**src/rtl/multdiv_pkg.sv**
```systemverilog
// Shared types and constants for the multdiv scheduler.
package multdiv_pkg;

  typedef enum logic [1:0] {
    IDLE  = 2'd0,
    START = 2'd1,
    BUSY  = 2'd2,
    RESP  = 2'd3
  } state_t;

  typedef enum logic {
    OP_MUL = 1'b0,
    OP_DIV = 1'b1
  } op_t;

  localparam int unsigned TIMEOUT_DEFAULT = 40;

endpackage

```
**src/rtl/rr_arbiter2.sv**
```systemverilog
// Two-input round-robin arbiter; last_grant resets to 1 so port 0 wins the first tie.
module rr_arbiter2 (
  input  logic       clock,
  input  logic       reset,
  input  logic [1:0] req,
  input  logic       advance,
  output logic       grant_valid,
  output logic       grant_idx
);

  logic last_grant;

  always_comb begin
    grant_valid = |req;
    grant_idx   = (req == 2'b11) ? ~last_grant : req[1];
  end

  always_ff @(posedge clock or negedge reset) begin
    if (!reset) begin
      last_grant <= 1'b1;
    end else if (advance && grant_valid) begin
      last_grant <= grant_idx;
    end
  end

endmodule

```
**src/rtl/multdiv_scheduler.sv**
```systemverilog
// Shares one multi-cycle multdiv unit between two valid/ready requesters,
// round-robin, one operation in flight, with a BUSY timeout.
module multdiv_scheduler
  import multdiv_pkg::*;
#(
  parameter int unsigned TIMEOUT = TIMEOUT_DEFAULT,
  parameter int unsigned TAG_W   = 4
) (
  input  logic             clock,
  input  logic             reset,
  input  logic [1:0]       req_valid,
  output logic [1:0]       req_ready,
  input  logic [1:0]       req_is_div,
  input  logic [31:0]      req_a0,
  input  logic [31:0]      req_b0,
  input  logic [31:0]      req_a1,
  input  logic [31:0]      req_b1,
  input  logic [TAG_W-1:0] req_tag0,
  input  logic [TAG_W-1:0] req_tag1,
  output logic [1:0]       resp_valid,
  input  logic [1:0]       resp_ready,
  output logic [31:0]      resp_result,
  output logic             resp_exception,
  output logic [TAG_W-1:0] resp_tag,
  output logic [31:0]      md_operandA,
  output logic [31:0]      md_operandB,
  output logic             md_ctrl_MULT,
  output logic             md_ctrl_DIV,
  input  logic [31:0]      md_result,
  input  logic             md_exception,
  input  logic             md_resultRDY
);

  localparam int unsigned     CNT_W    = (TIMEOUT > 1) ? $clog2(TIMEOUT) : 1;
  localparam logic [CNT_W-1:0] CNT_LAST = CNT_W'(TIMEOUT - 1);

  state_t             state_q, state_d;
  logic               gnt_q;
  op_t                op_q;
  logic [TAG_W-1:0]   tag_q;
  logic [31:0]        opa_q, opb_q, res_q;
  logic               exc_q;
  logic [CNT_W-1:0]   cnt_q;
  logic               grant_valid, grant_idx, accept, timeout_hit;

  rr_arbiter2 u_arb (
    .clock       (clock),
    .reset       (reset),
    .req         (req_valid),
    .advance     (accept),
    .grant_valid (grant_valid),
    .grant_idx   (grant_idx)
  );

  always_comb begin
    accept       = (state_q == IDLE) && grant_valid;
    timeout_hit  = (cnt_q == CNT_LAST);
    state_d      = state_q;
    req_ready    = '0;
    resp_valid   = '0;
    md_ctrl_MULT = 1'b0;
    md_ctrl_DIV  = 1'b0;
    unique case (state_q)
      IDLE: begin
        if (grant_valid) begin
          state_d              = START;
          req_ready[grant_idx] = 1'b1;
        end
      end
      START: begin
        state_d      = BUSY;
        md_ctrl_MULT = (op_q == OP_MUL);
        md_ctrl_DIV  = (op_q == OP_DIV);
      end
      // RDY is checked ahead of the counter so it wins a same-cycle timeout
      BUSY: begin
        if (md_resultRDY || timeout_hit) state_d = RESP;
      end
      RESP: begin
        resp_valid[gnt_q] = 1'b1;
        if (resp_ready[gnt_q]) state_d = IDLE;
      end
      default: state_d = IDLE;
    endcase
  end

  always_ff @(posedge clock or negedge reset) begin
    if (!reset) state_q <= IDLE;
    else        state_q <= state_d;
  end

  always_ff @(posedge clock or negedge reset) begin
    if (!reset) begin
      gnt_q <= 1'b0;
      op_q  <= OP_MUL;
      tag_q <= '0;
      opa_q <= '0;
      opb_q <= '0;
      res_q <= '0;
      exc_q <= 1'b0;
      cnt_q <= '0;
    end else begin
      unique case (state_q)
        IDLE: begin
          if (accept) begin
            gnt_q <= grant_idx;
            op_q  <= op_t'(req_is_div[grant_idx]);
            tag_q <= grant_idx ? req_tag1 : req_tag0;
            opa_q <= grant_idx ? req_a1 : req_a0;
            opb_q <= grant_idx ? req_b1 : req_b0;
          end
        end
        START: cnt_q <= '0;
        BUSY: begin
          if (md_resultRDY) begin
            res_q <= md_result;
            exc_q <= md_exception;
          end else if (timeout_hit) begin
            res_q <= '0;
            exc_q <= 1'b1;
          end else begin
            cnt_q <= cnt_q + 1'b1;
          end
        end
        default: ;
      endcase
    end
  end

  assign resp_result    = res_q;
  assign resp_exception = exc_q;
  assign resp_tag       = tag_q;
  assign md_operandA    = opa_q;
  assign md_operandB    = opb_q;

endmodule

```
**config.mk**
```make
export PLATFORM = ihp-sg13g2
export DESIGN_NAME = multdiv_scheduler
export DESIGN_NICKNAME = d
export VERILOG_FILES = /design/src/rtl/multdiv_pkg.sv /design/src/rtl/rr_arbiter2.sv /design/src/rtl/multdiv_scheduler.sv
export SDC_FILE = /design/constraint.sdc
export NUM_CORES = 1
export LEC_CHECK = 0
export ABC_AREA = 0
export BUFFER_PORTS_ARGS = -buffer_cell sg13g2_buf_2
export CELL_PAD_IN_SITES_DETAIL_PLACEMENT = 0
export CELL_PAD_IN_SITES_GLOBAL_PLACEMENT = 1
export CORE_ASPECT_RATIO = 1.5
export CORE_MARGIN = 24
export CORE_UTILIZATION = 37
export CTS_BUF_LIST = sg13g2_buf_2
export CTS_CLUSTER_SIZE = 7
export DETAILED_ROUTE_END_ITERATION = 10
export GPL_TIMING_DRIVEN = 0
export PLACE_DENSITY_LB_ADDON = 0.08
export SKIP_LAST_GASP = 1
export SYNTH_ARGS = -nofsm -noshare
export SYNTH_HDL_FRONTEND = slang
export SYNTH_SLANG_ARGS = --single-unit
```
**constraint.sdc**
```tcl
create_clock -name clock -period 1.29 [get_ports clock]
set_input_delay 0.1935 -clock clock [delete_from_list [all_inputs] [get_ports clock]]
set_output_delay 0.1935 -clock clock [all_outputs]
set_load 0.05 [all_outputs]
```
==> results of run 1 <==
==> cells in the mapped netlist <==
library cell	number
a21o_1	36
nor4_1	2
nor2b_1	2
and3_1	3
buf_4	7
nor3_1	4
buf_16	8
o21ai_1	7
a22oi_1	71
a221oi_1	1
nand2_1	145
and4_1	1
a21oi_1	5
nor2_2	1
buf_2	12
nor2b_2	1
and2_1	34
nor2_1	4
inv_1	7
nand3_1	1
dfrbpq_1	112
nand2b_1	3
mux2_1	1
xnor2_1	2
buf_8	6
==> flip-flops by register name (all words and copies together), names as in the netlist <==
name / count
resp_tag: 4
state_q: 2
op_q: 1
u_arb.last_grant: 1
cnt_q: 6
resp_result: 32
md_operandB: 32
gnt_q: 1
resp_exception: 1
md_operandA: 32
==> power breakdown <==
group	internal, uW	total [uW]	switching [uW]
sequential	6810	7340	528
combinational	2390	6550	4160
clock	259	954	694
==> routing by layer <==
metal   part of all wire  vias to the layer above  wire length [microns]  GRT usage
Metal2              0.54                     2536                  16000      0.214
Metal3              0.43                      148                  12700      0.129
Metal1                 -                     2671                      -          -
Metal5                 0                        -                      0          0
Metal4             0.036                        0                   1080    0.00158
==> area by class of cell <==
cell class | count | area, sq um
fillers | 1233 | 9780
flip-flops and latches | 112 | 5490
repair buffers | 460 | 5170
multi-input cells | 324 | 2990
plain buffers | 32 | 691
clock buffers | 17 | 154
inverters | 7 | 45.4
==> logic make-up (layout without fill, tap and decap cells) <==
kind of cell | Yosys count | count (layout) | synth area share
compound gates | 120 | 120 | 0.147
xor+xnor | 2 | 2 | 0.00315
buf+inv | 40 | 516 | 0.0817
flops | 112 | 112 | 0.595
mux | 1 | 1 | 0.00197
simple gates | 201 | 201 | 0.171
==> tightest hold or removal path: cells and delay by family <==
kind	cells	cell delay, ns
AO/OA/AOI/OAI	1	0.05
buffers and inverters	1	0.05
AND/OR/NAND/NOR	1	0.04
==> final timing paths <==
| kind | from | to |
|---|---|---|
| worst min register to register | md_operandB[11]$_DFFE_PN0P_ | md_operandB[11]$_DFFE_PN0P_ |
| min in group asynchronous | reset | md_operandB[24]$_DFFE_PN0P_ |
| worst max-delay path | state_q[0]$_DFFE_PN0P_ | req_ready[1] |
| max in group asynchronous | reset | md_operandA[4]$_DFFE_PN0P_ |
| worst min-delay path | req_a1[15] | md_operandA[15]$_DFFE_PN0P_ |
| worst max register to register | state_q[0]$_DFFE_PN0P_ | md_operandA[9]$_DFFE_PN0P_ |
==> cells in the final DEF, fill, tap and decap left out, drive strengths merged, types with 2 or more instances in the layout <==
| cell type | netlist | routed |
|---|---|---|
| a21oi | 5 | 5 |
| nand2b | 3 | 3 |
| xnor2 | 2 | 2 |
| buf | 33 | 390 |
| a21o | 36 | 36 |
| dlygate4sd3 | 0 | 119 |
| and2 | 34 | 34 |
| a22oi | 71 | 71 |
| nor2b | 3 | 3 |
| and3 | 3 | 3 |
| nor2 | 5 | 5 |
| nor4 | 2 | 2 |
| inv | 7 | 7 |
| nor3 | 4 | 4 |
| o21ai | 7 | 7 |
| nand2 | 145 | 145 |
| dfrbpq | 112 | 112 |
==> timing repair <==
item / 4_1_cts / 5_1_grt
pin swaps: 3 / 4
gates resized for setup: 34 / 28
hold buffers: 1 / 118
endpoints found under the hold margin: 1 / 80
endpoints found under the setup margin: 98 / 90
setup buffers: 9 / 2
==> per-stage QoR <==
stage	utilization	setup TNS, ns	setup WS, ns
3_3_place_gp	0.485	-58.51	-0.569
2_1_floorplan	-	0	0.220
5_1_grt	0.598	-1.83	-0.150
4_1_cts	0.517	-2.71	-0.117
6_report	0.598	-0.0358	-0.0179
3_5_place_dp	0.499	-12.93	-0.238
==> impl_metrics.toml, run 1 <==
[timing]
fmaxAchievable_mhz = 765
min_period_over_period = 1.01
setup-violations-final = 2
drv_slew = 0
relSlewSlack = 0.888
worstMarginPinSlew_ns = 0.281
fin_crit_ns = 1.31
drv_fanout = 1
rsz0062_at_grt = "true"
hold_ws_ns = 0.0410
skew_ns = 0.0151
setup_slack_ns = -0.0179
hold_viol = 0

[critical_path]
critical_path.endpoint_type = "output pin"
max_stage_delay_ns = 0.22
critPathKind = "reg2out"
cp_max_fo = 4
required_ns = 1.10
worst-endpoint-arrival_ns = 1.11
path_common_cell = "buf_16"
crit_chain = "buf_16 > nor2_2 > and3_1 > buf_8 > buf_16 > buf_16"
path_delay_family = "buffers and inverters"
crit_cells = 6
reg2reg_depth = 9
worst_path_max_delay_cell = "dfrbpq_2"
ff2ff_setup_slack_ns = 0.03
worst_setup_path_start_kind = "flip-flop"
critPathBufInv = 4

[cts]
cts_tree = "built"
cts.clk_slew.worst_paths_ns = 0.09
cts.htree.levels = 4
cts_root_buf = "buf_2"
clock-sinks = 112
clock_latency_ns = 0.35
clock_path_buffers = 2
cts_buffers = 17

[cells_and_area]
area_growth_pct = 57.7
num_antenna_cells = 0
fin_area_sq_um = 14500
finalNetCount = 1132
layout-drive-gt1-share = 0.386
final_cell_count_no_fill = 952

[drt]
wl_per_cell_microns = 31.2
drtPass1Iterations = 5
antenna_left = 0
dr_total_vias = 5355
drc = 0
vias_per_cell = 5.63
drtIter0Drc = 421
drt-total-wl_mm = 29.7

[logic_synthesis]
yosysUniqueCellTypes = 25
avgSynthCellArea_sq_um = 19.4
yosys-top-cells-area = "dfrbpq_1 60%, nand2_1 11%, a22oi_1 8.4%"
synth_area_sq_um = 9220
synth_top_area_frac = 0.595
synth_nets = 654
synth_cells = 476
ys_seq_area_frac = 0.595
synth_seq_cells = 112
yosysTopAreaCell = "dfrbpq_1"
yosys_warnings = 1

[grt]
antenna_found_initial = 0
grt_max_degree = 17
grt_pass1_wl_mm = 38.3
grt_usage = 0.0838
grt-ovfl-total = 0
grt_pass1_vias = 4986

[power]
p_leak_uw = 0.750
peakVddDrop_uv = 10900
power-per-cell-area_nw_per_um2 = 1020
fin_total_pwr_uw = 14800

[flow_run]
drv_cap = 0

[die]
die_y_microns = 241
core_sq_um = 24300
die_area_sq_um = 42700
rows = 50
io_pins = 285
taps = 0
initial_core_util = 0.379
die_w_microns = 177

[placed_design]
placed_area_sq_um = 12100
dp_hpwl_mm = 22.7
portBuffers = 284
placed_cells_incl_taps = 806
place.gp.congestion = 0.610

[min_path]
hold_path.class = "in2reg"
hold_depth = 3

[status]
failed_checks = "max-fanout violations, negative setup slack"
outcome = "finished with violations"
No activity file was read; power rests on OpenSTA's default activity.
==> run 2, diff against run 1 <==
--- a/config.mk
+++ b/config.mk
@@ -17,6 +17,7 @@
 export DETAILED_ROUTE_END_ITERATION = 10
 export GPL_TIMING_DRIVEN = 0
 export PLACE_DENSITY_LB_ADDON = 0.08
+export SKIP_CTS_REPAIR_TIMING = 1
 export SKIP_LAST_GASP = 1
 export SYNTH_ARGS = -nofsm -noshare
 export SYNTH_HDL_FRONTEND = slang
==> run 2 against run 1 <==
Compared with the run above: the flow still finishes with violations (max-fanout violations, negative setup slack); clock-buffer cell count unchanged; die area is the same; fmax shrank 5.6%; clock power shrank 0.5%; first-iteration DRC count grew 7.1%; sequential share of layout area fell by 0.11 points; worst setup slack got worse by 0.078 ns; hold slack barely moved; combinational power about the same; final area grew 0.30%; via count is essentially flat; largest cell class unchanged; largest power group unchanged.
==> impl_metrics.toml, run 2 (same netlist as run 1, synthesis figures left out) <==
[cells_and_area]
final_cell_count_no_fill = 958
layout-drive-gt1-share = 0.375
num_antenna_cells = 0
finalNetCount = 1138
fillers = 1221
final_cell_mix = "324 x buf_2, 145 x nand2_1, 119 x dlygate4sd3_1, 110 x dfrbpq_1, 71 x a22oi_1"
area_growth_pct = 58.1
final_common_cell = "buf_2"

[grt]
grt_pass1_vias = 4947
grt_pass1_wl_mm = 37.7
grt_usage = 0.0825
antenna_found_initial = 0
grt_max_degree = 17
grt-ovfl-total = 0

[timing]
min_period_over_period = 1.07
drv_fanout = 1
setup_slack_ns = -0.0961
fmaxAchievable_mhz = 721
fin_crit_ns = 1.39
hold_viol = 0
relSlewSlack = 0.880
skew_ns = 0.0105
drv_slew = 0
rsz0062_at_grt = "true"
setup-violations-final = 39
worstMarginPinSlew_ns = 0.300

[critical_path]
required_ns = 1.10
worst_setup_path_start_kind = "flip-flop"
ff2ff_setup_slack_ns = -0.06
cp_max_fo = 6
critPathKind = "reg2out"
worst-endpoint-arrival_ns = 1.19
critical_path.endpoint_type = "output pin"

[die]
die_w_microns = 177
die_area_sq_um = 42700
core_sq_um = 24300
initial_core_util = 0.379
taps = 0
io_pins = 285
die_y_microns = 241
rows = 50

[cts]
cts_buffers = 17
cts.clk_slew.worst_paths_ns = 0.09
cts.htree.levels = 4
cts_root_buf = "buf_2"
cts_tree = "built"
clock_path_buffers = 2
clock-sinks = 112
clock_latency_ns = 0.35

[drt]
wl_per_cell_microns = 30.9
dr_total_vias = 5356
antenna_left = 0
drtPass1Iterations = 5
drt-total-wl_mm = 29.6
drtIter0Drc = 451
vias_per_cell = 5.59
drc = 0

[power]
power-per-cell-area_nw_per_um2 = 1020
peakVddDrop_uv = 11000
p_leak_uw = 0.750
fin_total_pwr_uw = 14800

[status]
failed_checks = "max-fanout violations, negative setup slack"
outcome = "finished with violations"

[placed_design]
dp_hpwl_mm = 22.7
placed_cells_incl_taps = 806
place.gp.congestion = 0.610
portBuffers = 284

[min_path]
hold_path.class = "in2reg"

[flow_run]
drv_cap = 0
[run 2: worst max-delay path: stages (launching register included)]
cell      delay (ns)
dfrbpq_2        0.22
buf_16          0.08
nor2_2          0.11
and3_1          0.16
buf_8           0.09
buf_16          0.07
buf_16          0.06
buf_16          0.07
[run 2: final timing paths]
path,startpoint,to,cells after the start
worst max-delay path,state_q[0]$_DFFE_PN0P_,req_ready[1],7
worst min-delay path,req_a1[15],md_operandA[15]$_DFFE_PN0P_,3
worst max register to register,state_q[0]$_DFFE_PN0P_,md_operandA[22]$_DFFE_PN0P_,9
worst min register to register,md_operandB[11]$_DFFE_PN0P_,md_operandB[11]$_DFFE_PN0P_,2
max in group asynchronous,reset,md_operandA[4]$_DFFE_PN0P_,5
min in group asynchronous,reset,md_operandB[24]$_DFFE_PN0P_,2
[run 2: metrics by stage]
step	utilization	worst slack, ns	hold WS, ns	setup TNS, ns	cell area [sq um]
after floorplan	-	0.220	0.269	0	9220
after global placement	0.485	-0.569	0.269	-58.51	11800
after detailed placement	0.499	-0.238	0.272	-12.93	12100
after CTS	0.505	-0.632	-0.0238	-16.36	12300
after global routing	0.600	-0.242	-0.00200	-6.03	14600
final	0.600	-0.0961	0.0407	-1.12	14600
[run 2: layout make-up]
type | instances | area, sq um | area share
Sequential cell | 112 | 5490 | 0.377
Multi-Input combinational cell | 324 | 2980 | 0.204
Clock buffer | 17 | 154 | 0.0106
Timing Repair Buffer | 466 | 5220 | 0.358
Buffer | 32 | 691 | 0.0474
Inverter | 7 | 39.9 | 0.00274
[run 2: report_power, final]
part	total (uW)	switching (uW)	internal, uW
sequential	7340	526	6810
clock	949	689	259
combinational	6550	4160	2390
total	14800	5380	9460
[run 2: layer usage]
layer   vias to the layer above  wire, microns  GRT usage
Metal1                     2683              -          -
Metal5                        -              0          0
Metal4                        0            941    0.00158
Metal3                      156          12600      0.128
Metal2                     2517          16100      0.209
